--- src/rtl/led_matrix_pkg.sv ---
// Shared glyph codes, scan-state encoding and the 8x8 glyph bitmap function
// for the LED-matrix scanner.
package led_matrix_pkg;

    localparam logic [3:0] GLYPH_BLANK = 4'hA;
    localparam logic [3:0] GLYPH_FRAME = 4'hF;

    localparam logic [1:0] ST_IDLE  = 2'd0;
    localparam logic [1:0] ST_ON    = 2'd1;
    localparam logic [1:0] ST_BLANK = 2'd2;

    typedef enum logic [1:0] {
        IDLE  = ST_IDLE,
        ON    = ST_ON,
        BLANK = ST_BLANK
    } scan_state_t;

    // Active-high bitmap, bit 7 = leftmost column. Digits are 5x7 in columns 5..1,
    // rows 1..7; each digit is packed as seven 5-bit rows, row 1 in the top bits.
    function automatic logic [7:0] glyph_row(input logic [3:0] code, input logic [2:0] idx);
        logic [34:0] bm;
        logic [34:0] sh;
        bm = '0;
        case (code)
            4'd0: bm = {5'h0E, 5'h11, 5'h13, 5'h15, 5'h19, 5'h11, 5'h0E};
            4'd1: bm = {5'h04, 5'h0C, 5'h04, 5'h04, 5'h04, 5'h04, 5'h0E};
            4'd2: bm = {5'h0E, 5'h11, 5'h01, 5'h02, 5'h04, 5'h08, 5'h1F};
            4'd3: bm = {5'h1F, 5'h02, 5'h04, 5'h02, 5'h01, 5'h11, 5'h0E};
            4'd4: bm = {5'h02, 5'h06, 5'h0A, 5'h12, 5'h1F, 5'h02, 5'h02};
            4'd5: bm = {5'h1F, 5'h10, 5'h1E, 5'h01, 5'h01, 5'h11, 5'h0E};
            4'd6: bm = {5'h06, 5'h08, 5'h10, 5'h1E, 5'h11, 5'h11, 5'h0E};
            4'd7: bm = {5'h1F, 5'h01, 5'h02, 5'h04, 5'h08, 5'h08, 5'h08};
            4'd8: bm = {5'h0E, 5'h11, 5'h11, 5'h0E, 5'h11, 5'h11, 5'h0E};
            4'd9: bm = {5'h0E, 5'h11, 5'h11, 5'h0F, 5'h01, 5'h02, 5'h0C};
            default: bm = '0;
        endcase
        if (code == GLYPH_FRAME) begin
            glyph_row = (idx == 3'd0 || idx == 3'd7) ? 8'hFF : 8'h81;
        end else if (idx == 3'd0) begin
            glyph_row = 8'h00;
        end else begin
            sh = bm >> (5 * (7 - int'(idx)));
            glyph_row = {2'b00, sh[4:0], 1'b0};
        end
    endfunction

endpackage

--- src/rtl/led_glyph_rom.sv ---
// Combinational glyph lookup: (code, row index) -> active-high 8-bit column bitmap.
module led_glyph_rom
    import led_matrix_pkg::*;
(
    input  logic [3:0] code,
    input  logic [2:0] row_idx,
    output logic [7:0] bitmap
);

    assign bitmap = glyph_row(code, row_idx);

endmodule

--- src/rtl/led_matrix_scan.sv ---
// Time-multiplexed 8x8 LED-matrix scanner with inter-row blanking, frame-locked
// glyph latching and frame-synchronous blink.
//
//   state | meaning
//   IDLE  | scan stopped, outputs dark, waiting for en
//   ON    | row_idx driven, columns show the glyph row for DWELL cycles
//   BLANK | everything off for BLANK_CYC cycles to stop ghosting
module led_matrix_scan
    import led_matrix_pkg::*;
#(
    parameter int DWELL       = 16,
    parameter int BLANK_CYC   = 2,
    parameter int BLINK_LOG2  = 5,
    parameter int ROW_ACT_LOW = 1,
    parameter int COL_ACT_LOW = 1
) (
    input  logic       clk,
    input  logic       rst,
    input  logic       en,
    input  logic       sel_alt,
    input  logic [3:0] code_a,
    input  logic [3:0] code_b,
    input  logic       blink,
    output logic [7:0] row,
    output logic [7:0] column,
    output logic       frame_start
);

    localparam int CNT_MAX = (DWELL > BLANK_CYC) ? DWELL : BLANK_CYC;
    localparam int CNT_W   = (CNT_MAX > 1) ? $clog2(CNT_MAX) : 1;
    localparam logic [CNT_W-1:0] DWELL_LOAD = CNT_W'(DWELL - 1);
    localparam logic [CNT_W-1:0] BLANK_LOAD = CNT_W'((BLANK_CYC > 0) ? BLANK_CYC - 1 : 0);
    localparam logic [7:0] ROW_IDLE = (ROW_ACT_LOW != 0) ? 8'hFF : 8'h00;
    localparam logic [7:0] COL_IDLE = (COL_ACT_LOW != 0) ? 8'hFF : 8'h00;

    scan_state_t           state;
    logic [2:0]            row_idx;
    logic [CNT_W-1:0]      dwell_cnt;
    logic [BLINK_LOG2-1:0] frame_cnt;
    logic [3:0]            glyph;
    logic [7:0]            bitmap;
    logic [3:0]            code_sel;
    logic                  row_end;
    logic                  scan_on;
    logic                  blanked;

    assign code_sel = sel_alt ? code_b : code_a;

    // Row boundary: last ON cycle when blanking is disabled, otherwise last BLANK cycle.
    assign row_end = (dwell_cnt == '0) &&
                     ((state == BLANK) || (state == ON && BLANK_CYC == 0));

    always_ff @(posedge clk or posedge rst) begin
        if (rst) begin
            state     <= IDLE;
            row_idx   <= '0;
            dwell_cnt <= '0;
            frame_cnt <= '0;
            glyph     <= GLYPH_FRAME;
        end else if (!en) begin
            state     <= IDLE;
            row_idx   <= '0;
            dwell_cnt <= '0;
        end else begin
            case (state)
                IDLE: begin
                    state     <= ON;
                    row_idx   <= '0;
                    dwell_cnt <= DWELL_LOAD;
                    glyph     <= code_sel;
                end
                ON: begin
                    if (dwell_cnt != '0) begin
                        dwell_cnt <= dwell_cnt - 1'b1;
                    end else if (BLANK_CYC == 0) begin
                        dwell_cnt <= DWELL_LOAD;
                    end else begin
                        state     <= BLANK;
                        dwell_cnt <= BLANK_LOAD;
                    end
                end
                BLANK: begin
                    if (dwell_cnt != '0) begin
                        dwell_cnt <= dwell_cnt - 1'b1;
                    end else begin
                        state     <= ON;
                        dwell_cnt <= DWELL_LOAD;
                    end
                end
                default: state <= IDLE;
            endcase
            if (state != IDLE && row_end) begin
                row_idx <= row_idx + 1'b1;
                if (row_idx == 3'd7) begin
                    glyph     <= code_sel;
                    frame_cnt <= frame_cnt + 1'b1;
                end
            end
        end
    end

    led_glyph_rom u_rom (
        .code    (glyph),
        .row_idx (row_idx),
        .bitmap  (bitmap)
    );

    // en gates the output stage directly so dropping it darkens the matrix on the next edge.
    assign scan_on = en && (state == ON);
    assign blanked = blink && frame_cnt[BLINK_LOG2-1];

    always_ff @(posedge clk or posedge rst) begin
        if (rst) begin
            row         <= ROW_IDLE;
            column      <= COL_IDLE;
            frame_start <= 1'b0;
        end else begin
            row         <= scan_on ? ((8'b1 << row_idx) ^ ROW_IDLE) : ROW_IDLE;
            column      <= (scan_on && !blanked) ? (bitmap ^ COL_IDLE) : COL_IDLE;
            frame_start <= scan_on && (row_idx == 3'd0) && (dwell_cnt == DWELL_LOAD);
        end
    end

endmodule

--- config.mk ---
export PLATFORM = asap7
export DESIGN_NAME = led_matrix_scan
export DESIGN_NICKNAME = d
export VERILOG_FILES = /design/src/rtl/led_matrix_pkg.sv /design/src/rtl/led_glyph_rom.sv /design/src/rtl/led_matrix_scan.sv
export SDC_FILE = /design/constraint.sdc
export NUM_CORES = 1
export LEC_CHECK = 0
export ABC_AREA = 1
export ABC_CLOCK_PERIOD_IN_PS = 580
export BUFFER_PORTS_ARGS = -buffer_cell BUFx2_ASAP7_75t_R
export CAP_MARGIN = 20
export CORE_MARGIN = 1.5
export CORE_UTILIZATION = 61
export CORNER = WC
export DETAILED_ROUTE_END_ITERATION = 12
export GPL_TIMING_DRIVEN = 0
export HOLD_SLACK_MARGIN = 3.0
export PLACE_DENSITY_LB_ADDON = 0.3
export SLEW_MARGIN = 5
export SYNTH_ARGS = -nofsm -noshare
export SYNTH_HDL_FRONTEND = slang
export SYNTH_HIERARCHICAL = 1
export SYNTH_MINIMUM_KEEP_SIZE = 0
export SYNTH_SLANG_ARGS = --single-unit
--- constraint.sdc ---
# times in ps, capacitances in fF
create_clock -name clk -period 580 [get_ports clk]
set_input_delay 116 -clock clk [delete_from_list [all_inputs] [get_ports clk]]
set_output_delay 116 -clock clk [all_outputs]
set_load 3 [all_outputs]
==> results of run 1 <==
==> final cells by class <==
| type | instances | area, µm² | area share |
|---|---|---|---|
| multi-input combinational | 291 | 31.3 | 0.548 |
| inverter | 66 | 3.41 | 0.0598 |
| sequential | 35 | 13.3 | 0.232 |
| tie | 35 | 1.53 | 0.0268 |
| tap | 66 | 1.92 | 0.0337 |
| timing repair buffer | 31 | 2.49 | 0.0437 |
| clock buffer | 6 | 0.569 | 0.00996 |
| buffer | 19 | 2.41 | 0.0421 |
| clock inverter | 2 | 0.175 | 0.00307 |
==> flip-flops by register name, indices dropped and copies added (netlist names) <==
name	count
frame_cnt	5
dwell_cnt	4
row	8
state	2
frame_start	1
row_idx	3
column	8
glyph	4
==> logic make-up (layout without fill, tap and decap cells) <==
family,Yosys count,in the layout,share of synthesized area
and+or+nand+nor,159,159,0.315
xor gates and xnor gates,8,8,0.0258
AOI/OAI and AO/OA,124,124,0.280
buffers and inverters,85,124,0.114
DFF,35,35,0.264
other,1,35,0.000869
==> synthesized netlist by cell type (5+ instances only) <==
| cell | number | area share |
|---|---|---|
| NOR2x1 | 45 | 0.078 |
| DFFASRHQNx1 | 35 | 0.26 |
| INVx1 | 49 | 0.043 |
| NAND2x2 | 10 | 0.029 |
| XOR2x2 | 5 | 0.016 |
| NAND3x1 | 6 | 0.019 |
| OA21x2 | 8 | 0.016 |
| NAND2x1 | 47 | 0.082 |
| AOI21x1 | 33 | 0.076 |
| AND2x2 | 13 | 0.023 |
| BUFx2 | 6 | 0.0087 |
| AND3x1 | 10 | 0.017 |
| OR3x1 | 13 | 0.023 |
| OAI21x1 | 54 | 0.13 |
| INVx2 | 10 | 0.012 |
| AO21x1 | 17 | 0.030 |
| OA211x2 | 5 | 0.012 |
| NOR2x2 | 7 | 0.020 |
==> worst max-delay path, cell delays in order, from the launching register on <==
cell and delay [ps]:
DFFASRHQNx1 96, BUFx3 44, INVx1 41, BUFx4f 51
INVx3 30, AO21x2 52, NAND2x2 37, INVx2 33
AO21x1 42, OAI21x1 21, OAI21x1 18, NOR2x1 22
OAI21x1 17, NAND2x1 20
==> per-layer routing <==
metal	vias up	GRT usage	part of all wire
M3	183	0.161	0.52
M2	1953	0.182	0.37
M7	-	0	0
M1	1430	-	-
M5	0	0.0125	0.015
M6	0	0	0
M4	20	0.0188	0.088
==> through the flow <==
step	utilization	cell area, µm²
finish	0.710	57.1
global route	0.710	57.1
CTS	0.709	57.0
detailed placement	0.700	56.2
global placement	0.695	55.8
floorplan	-	51.8
==> final timing paths <==
check / startpoint / endpoint / slack, ps / cells past startpoint
max in group asynchronous: rst / row[7] / 373 / 4
worst max register to register: row_idx[1] / column[1] / 26 / 13
worst min register to register: frame_cnt[0] / frame_cnt[0] / 96 / 1
worst max-delay path: row_idx[1] / column[1] / 26 / 13
worst min-delay path: rst / frame_cnt[3] / 43 / 2
min in group clk: code_a[3] / glyph[3] / 86 / 4
==> power by group through the flow <==
stage / Sequential (mW) / Clock, mW / Combinational, mW
2_1_floorplan: 0.0556 / 0 / 0.139
3_3_place_gp: 0.0559 / 0 / 0.153
3_5_place_dp: 0.0561 / 0 / 0.156
4_1_cts: 0.0546 / 0.0345 / 0.156
5_1_grt: 0.0549 / 0.0362 / 0.164
6_report: 0.0545 / 0.0341 / 0.156
==> what timing repair did <==
| action | 4_1_cts | 5_1_grt |
|---|---|---|
| setup buffers | 0 | 0 |
| setup endpoints to repair | 0 | 2 |
| gates resized for setup | 0 | 3 |
| hold buffers | 0 | 0 |
==> flow_summary.yaml, run 1 <==
detailed_routing:
  drc: 0
  finalWirelength_um: 911
  dr_wl_m4_um: 80
  drt_iter0_drc: 60
  wl_per_cell_um: 1.65
  viasPerCell: 6.51
  drt-m2-wl_um: 340
  vias: 3586
  wl_m3_um: 476
  first_pass_iters: 2
  drtAntennaViolNets: 0
run:
  maxCapViolCount: 0
timing:
  min_period_over_period: 0.955
  finalWorstSetupSlack_ps: 26.3
  slew_headroom: 0.714
  worst_slew_pin_slew_ps: 91.6
  rsz0062_at_grt: "no"
  finClkSkew_ps: 7.97
  hold_violations: 0
  fmax_mhz: 1810
  maxSlewViolCount: 0
  fin_crit_ps: 554
  hold_slack_ps: 42.7
  setup_viol: 0
  setup_tns_ps: 0
layout:
  final_cell_mix: "OAI21x1, INVx1, NAND2x1"
  antenna_cells: 0
  final_common_cell: "OAI21x1"
  area_growth_pct: 13.4
  final_layout_size_suffix_gt1_frac: 0.278
  finalNonFillerCells: 551
  nFillCells: 427
  nets: 497
global_routing:
  overflow: 0
  grt_pass1_wl_um: 1550
  grt_max_degree: 15
  grtUsageTotal: 0.0774
  grt_pass1_vias: 3335
pwr:
  p_per_area_nw_per_um2: 4290
  p_comb_frac: 0.638
  p_int_mw: 0.120
  p_seq_frac: 0.222
  switching_share: 0.508
  p_leak_nw: 667
  p_clk_frac: 0.139
  peakVddDrop_mv: 1.33
  finalPower_mw: 0.245
  p_sw_mw: 0.124
floorplanning:
  core_area_um2: 80.4
  rows: 33
  ios: 30
  die_h_um: 12.1
  start_util: 0.626
  die_w_um: 12.1
  die_area_um2: 146
synth:
  synthFlopType: "DFFASRHQNx1"
  seq_area_frac_synth: 0.264
  ys_warn_count: 33
  syn_inst: 412
  ys_types: 41
  synthArstFlopShare: 1.00
  synth-seq-cells: 35
  syn_area_per_cell_um2: 0.122
  syn_area_um2: 50.3
placement:
  place_inst: 543
  io_buffers: 29
  dpl.hpwl_um: 776
  gp_congestion: 0.557
  post-place-ws_ps: 28.6
worst_setup_path:
  crit_required_ps: 632
  crit_arrival_ps: 606
  start_kind: "flop"
  critical_path_class: "flop to flop"
  cp-end-kind: "flop"
  crit_fanout: 8
clock_tree:
  clockBufferDepth: 2
  cts_tree: "built"
  clk_pin_slew_worst_paths_ps: 56
  insertion_delay_ps: 79
  cts-root-buf: "BUFx2"
  htree_levels: 2
  cts_made_buffers: 5
  clkSinkCount: 35
outcome:
  status: "finished clean"
min_path:
  hold_class: "input pin to asynchronous set/reset pin"
Note: power is estimated with default switching activity, not from simulation.
==> run 2: changes to the inputs <==
--- a/config.mk
+++ b/config.mk
@@ -9,6 +9,7 @@
 export ABC_CLOCK_PERIOD_IN_PS = 580
 export BUFFER_PORTS_ARGS = -buffer_cell BUFx2_ASAP7_75t_R
 export CAP_MARGIN = 20
+export CORE_ASPECT_RATIO = 2
 export CORE_MARGIN = 1.5
 export CORE_UTILIZATION = 61
 export CORNER = WC
==> run 2 against run 1 <==
- power up 4.5%
- maximum frequency down 0.18%
- design area up 2.0%
- via count about the same
- critical path type unchanged
- clock-buffer cell count up 1
- wire length up 15%
- sequential cell count unchanged
- critical endpoint is now column[5]
- die area up 2.3%
- largest cell class unchanged
- utilization up 0.98 points
- global-route usage up 1.2 points
==> flow_summary.yaml, run 2 (synthesized netlist as in run 1, its figures left out) <==
layout:
  antenna_cells: 0
  area_growth_pct: 15.7
  utilization: 0.720
  final_common_cell: "OAI21x1"
  final_cell_mix: "OAI21x1, NAND2x1, INVx1"
  final_layout_size_suffix_gt1_frac: 0.280
  nFillCells: 404
  nets: 498
  top_regs: "column: 8 flops, row: 8 flops, frame_cnt: 5 flops"
timing:
  hold_slack_ps: 47.4
  min_period_over_period: 0.956
  worst_slew_pin_slew_ps: 96.9
  fin_crit_ps: 555
  hold_violations: 0
  setup_tns_ps: 0
  fmax_mhz: 1800
  rsz0062_at_grt: "no"
  maxSlewViolCount: 0
  finClkSkew_ps: 4.90
  setup_viol: 0
  slew_headroom: 0.697
worst_setup_path:
  cp-end-kind: "flop"
  start_kind: "flop"
  crit_required_ps: 633
  cpMaxStageDelayCell: "DFFASRHQNx1"
  crit_arrival_ps: 607
  crit_chain: "INVx1 -> BUFx12f -> INVx2 -> AO21x2 -> NAND2x2 -> INVx2 -> OA21x2 -> OAI21x1 -> OAI21x1 -> AOI21x1 -> OAI21x1 -> NAND2x1"
  critical_path_class: "flop to flop"
  critPathTopFamily: "compound AO/OA/AOI/OAI gates"
  slowest_delay_ps: 123
  cp_num_buf_inv: 4
  critPathMostFrequentCell: "OAI21x1"
  crit_fanout: 9
global_routing:
  grtUsageTotal: 0.0897
  grt_max_degree: 16
  grt_pass1_wl_um: 1670
  overflow: 0
  grt_pass1_vias: 3585
pwr:
  peakVddDrop_mv: 1.27
  p_per_area_nw_per_um2: 4400
  p_leak_nw: 675
detailed_routing:
  wl_per_cell_um: 1.81
  vias: 3583
  drc: 0
  drt_iter0_drc: 46
  wl_m3_um: 684
  viasPerCell: 6.18
  finalWirelength_um: 1050
  drtAntennaViolNets: 0
  dr_wl_m4_um: 51
  drt-m2-wl_um: 247
  first_pass_iters: 4
  top_layer_used: "M5"
clock_tree:
  cts_made_buffers: 5
  htree_levels: 2
  insertion_delay_ps: 79
  cts-root-buf: "BUFx4"
  clk_pin_slew_worst_paths_ps: 33
  clkSinkCount: 35
  cts_tree: "built"
  clockBufferDepth: 2
min_path:
  hold_class: "input pin to asynchronous set/reset pin"
outcome:
  status: "finished clean"
floorplanning:
  die_h_um: 15.8
  die_w_um: 9.42
  ios: 30
  rows: 47
  start_util: 0.622
  die_area_um2: 149
  core_area_um2: 80.9
placement:
  io_buffers: 29
  dpl.hpwl_um: 927
  gp_congestion: 0.608
run:
  maxCapViolCount: 0
## run 2: worst register-to-register path, stage delays in order (launching register included)
cell         delay, ps
DFFASRHQNx1        123
INVx1               55
BUFx12f             43
INVx2               30
AO21x2              52
NAND2x2             39
INVx2               38
OA21x2              38
OAI21x1             14
OAI21x1             27
AOI21x1             26
OAI21x1             21
NAND2x1             20
## run 2: area by class of cell
class	instances	area, µm²	area share
plain buffers	19	2.41	0.0413
clock buffers	7	0.889	0.0153
clock inverters	1	0.0729	0.00125
inverters	66	3.43	0.0588
multi-input cells	291	31.2	0.537
flip-flops and latches	35	13.3	0.228
well taps	94	2.74	0.0471
tie cells	35	1.53	0.0263
repair buffers	32	2.65	0.0456
## run 2: per-layer routing
| metal | vias up | global-route usage |
|---|---|---|
| M7 | - | 0 |
| M6 | 0 | 0 |
| M5 | 0 | 0.0407 |
| M4 | 45 | 0.0162 |
| M3 | 165 | 0.246 |
| M2 | 1941 | 0.119 |
| M1 | 1432 | - |
## run 2: metrics by stage
stage	power, mW	instances	instance area, µm²	worst slack (ps)
after floorplan	0.195	446	51.8	68.4
after global placement	0.212	569	56.7	19.1
after detailed placement	0.215	571	57.1	15.2
after CTS	0.256	579	58.1	12.9
after global routing	0.265	580	58.2	5.05
final	0.256	580	58.2	25.3
## run 2: report_power, final
part	internal, mW	switching [mW]
Sequential	0.0503	0.00462
Clock	0.0229	0.0186
Combinational	0.0561	0.103
## run 2: worst paths after layout
path                         startpoint      endpoint  slack, ps  cells after the start
max reg2reg                  row_idx[2]     column[5]         25                     12
max in group asynchronous           rst        row[5]        433                      3
min in group clk              code_a[3]      glyph[3]         94                      4
min                                 rst   frame_start         47                      2
max                          row_idx[2]     column[5]         25                     12
min reg2reg                frame_cnt[0]  frame_cnt[0]         99                      1
## run 2: repair_timing
| action | CTS | global route |
|---|---|---|
| gates resized for setup | 0 | 3 |
| hold endpoints to repair | 0 | 0 |
| hold buffers | 0 | 0 |
| setup endpoints to repair | 0 | 2 |
| setup buffers | 0 | 1 |
==> run 3: changes to the inputs <==
--- a/config.mk
+++ b/config.mk
@@ -5,13 +5,12 @@
 export SDC_FILE = /design/constraint.sdc
 export NUM_CORES = 1
 export LEC_CHECK = 0
-export ABC_AREA = 1
+export ABC_AREA = 0
 export ABC_CLOCK_PERIOD_IN_PS = 580
 export BUFFER_PORTS_ARGS = -buffer_cell BUFx2_ASAP7_75t_R
 export CAP_MARGIN = 20
 export CORE_ASPECT_RATIO = 2
-export CORE_MARGIN = 1.5
-export CORE_UTILIZATION = 61
+export CORE_UTILIZATION = 35
 export CORNER = WC
 export DETAILED_ROUTE_END_ITERATION = 12
 export GPL_TIMING_DRIVEN = 0
==> run 3 against run 2 <==
- cell count is 2.2% higher
- setup slack worse by 11 ps
- area after synthesis fell by 4.8%
- power down 25%
- via count increased by 6.9%
- largest power group unchanged
==> flow_summary.yaml, run 3 <==
timing:
  setup_viol: 0
  fmax_mhz: 1770
  rsz0062_at_grt: "no"
  maxSlewViolCount: 0
  fin_crit_ps: 566
  hold_slack_ps: 53.2
  min_period_over_period: 0.976
  finClkSkew_ps: 5.81
  worst_slew_pin_slew_ps: 120
  slew_headroom: 0.626
  hold_violations: 0
clock_tree:
  clkSinkCount: 35
  clk_pin_slew_worst_paths_ps: 33
  cts_made_buffers: 5
  htree_levels: 2
  hold_buffers: 0
  insertion_delay_ps: 81
  clockBufferDepth: 2
  cts_tree: "built"
  cts-root-buf: "BUFx4"
detailed_routing:
  viasPerCell: 6.46
  wl_per_cell_um: 1.95
  top_layer_used: "M5"
  drt-m2-wl_um: 315
  wl_m3_um: 710
  finalWirelength_um: 1160
  dr_wl_m4_um: 55
  vias: 3829
  drt_iter0_drc: 44
  drc: 0
  first_pass_iters: 4
  drtAntennaViolNets: 0
layout:
  area_growth_pct: 18.4
  final_cell_mix: "BUFx2, INVx1, DFFASRHQNx1, TIEHIx1, OA21x2"
  design_area_um2: 56.7
  nets: 485
  final_common_cell: "BUFx2"
  antenna_cells: 0
  final_layout_size_suffix_gt1_frac: 0.387
  top_regs: "column: 8 flops, row: 8 flops, frame_cnt: 5 flops"
global_routing:
  overflow: 0
  grt_pass1_wl_um: 1790
  grt_pass1_vias: 3688
  grtUsageTotal: 0.0733
  grt_max_degree: 16
synth:
  synth_top_area_share: 0.277
  ys_warn_count: 33
  synthArstFlopShare: 1.00
  synth_compound_area_frac: 0.282
  seq_area_frac_synth: 0.277
  synthFlopType: "DFFASRHQNx1"
  synthTopCellsByCount: "INVx1, DFFASRHQNx1, OA21x2"
  synth-seq-cells: 35
  syn_area_per_cell_um2: 0.120
  syn_inst: 398
  synth.most_common_cell: "INVx1"
  synth_adder_area_share: 0.00274
  synthTopCellsByArea: "DFFASRHQNx1, OA21x2, AO21x1, AND3x1, INVx1"
  ys_types: 45
  synth_comb_area_leader: "compound AO/OA/AOI/OAI gates"
  syn_area_um2: 47.9
  synthSimpleGateAreaFrac: 0.273
  synth_top_area_cell: "DFFASRHQNx1"
  synth-xor-area-share: 0.0408
worst_setup_path:
  slowest_delay_ps: 96
  critical_path_class: "flop to flop"
  r2r_cells: 11
  start_kind: "flop"
  cp-end-kind: "flop"
  r2r-start: "row_idx[0]"
  crit_arrival_ps: 617
  critPathMostFrequentCell: "BUFx6f"
  cpMaxStageDelayCell: "DFFASRHQNx1"
  crit_required_ps: 631
  crit_chain: "BUFx6f -> INVx3 -> BUFx6f -> INVx2 -> BUFx3 -> AO21x1 -> AO222x2 -> OA21x2 -> OR3x1 -> AO221x1 -> NAND2x1"
  rr_endpoint: "column[5]"
  crit_fanout: 10
  ff2ff_setup_slack_ps: 14
floorplanning:
  rows: 60
  start_util: 0.360
  core_area_um2: 133
  die_w_um: 10.3
  die_h_um: 18.5
  ios: 30
  die_area_um2: 191
placement:
  place_area_um2: 55.4
  dpl.hpwl_um: 953
  io_buffers: 28
  gp_congestion: 0.630
pwr:
  peakVddDrop_mv: 0.898
  p_leak_nw: 666
  p_per_area_nw_per_um2: 3370
run:
  maxCapViolCount: 0
outcome:
  status: "finished clean"
min_path:
  hold_class: "input pin to asynchronous set/reset pin"
[run 3: cell types whose count changed after synthesis, sizes merged, moves of 8 or more]
cell	change
AO21	+13
OA21	+24
AND3	+20
INV	-15
XNOR2	+8
BUF	+21
OA211	+12
NAND2	-32
OAI21	-49
AOI21	-25
OR3	+9
NOR2	-31
[run 3: power breakdown]
group          total (mW)  switching, mW  internal (mW)
sequential         0.0518        0.00270         0.0490
clock              0.0393         0.0195         0.0198
combinational      0.0998         0.0540         0.0452
total               0.191         0.0763          0.114
[run 3: worst max path at each step]
stage,endpoint,cells after the start,slack (ps),start
final,column[5],11,14,row_idx[0]
after floorplan,column[1],12,7,row_idx[0]
after CTS,column[1],12,1,row_idx[0]
after global placement,column[1],11,-32,row_idx[0]
after detailed placement,column[1],11,-33,row_idx[0]
after global routing,column[1],11,3,row_idx[1]
[run 3: cells by family after synthesis]
group                      Yosys count
other                                1
xor gates and xnor gates            12
buffers and inverters               91
AOI/OAI and AO/OA                  120
adders and majority gates            1
DFF                                 35
and+or+nand+nor                    138
[run 3: metrics by stage]
| stage | std cells | util | setup WS (ps) | TNS [ps] | total power [mW] |
|---|---|---|---|---|---|
| global placement | 580 | 0.413 | -31.9 | -101 | 0.150 |
| finish | 593 | 0.427 | 13.9 | 0 | 0.191 |
| floorplan | 432 | - | 7.15 | 0 | 0.136 |
| CTS | 590 | 0.424 | 1.24 | 0 | 0.191 |
| detailed placement | 582 | 0.416 | -33.3 | -110 | 0.151 |
| global route | 593 | 0.427 | 2.55 | 0 | 0.197 |
[run 3: layout make-up]
class	instances	area (µm²)
fill	732	76.3
multi-input combinational	271	28.7
sequential	35	13.3
buffer	40	3.83
tap	120	3.50
timing repair buffer	33	2.67
inverter	51	2.36
tie	35	1.53
clock buffer	7	0.787
clock inverter	1	0.0875
[run 3: worst max-delay path: cells and delay by family, from the launching register on]
family | cells | cell delay [ps]
flip-flops | 1 | 96
AND/OR/NAND/NOR | 2 | 64
buffers and inverters | 5 | 175
AO/OA/AOI/OAI | 4 | 195
[run 3: routing by layer]
| layer | GRT usage | vias to the layer above |
|---|---|---|
| M1 | - | 1479 |
| M2 | 0.107 | 2094 |
| M3 | 0.193 | 193 |
| M4 | 0.0131 | 63 |
| M5 | 0.0360 | 0 |
| M6 | 0 | 0 |
| M7 | 0 | - |
[run 3: timing repair]
action                                 4_1_cts  5_1_grt
pin swaps                                    0        0
setup buffers                                0        3
setup endpoints to repair                    5        3
resized for setup                            7        3
endpoints found under the hold margin        0        0
gates cloned                                 0        0
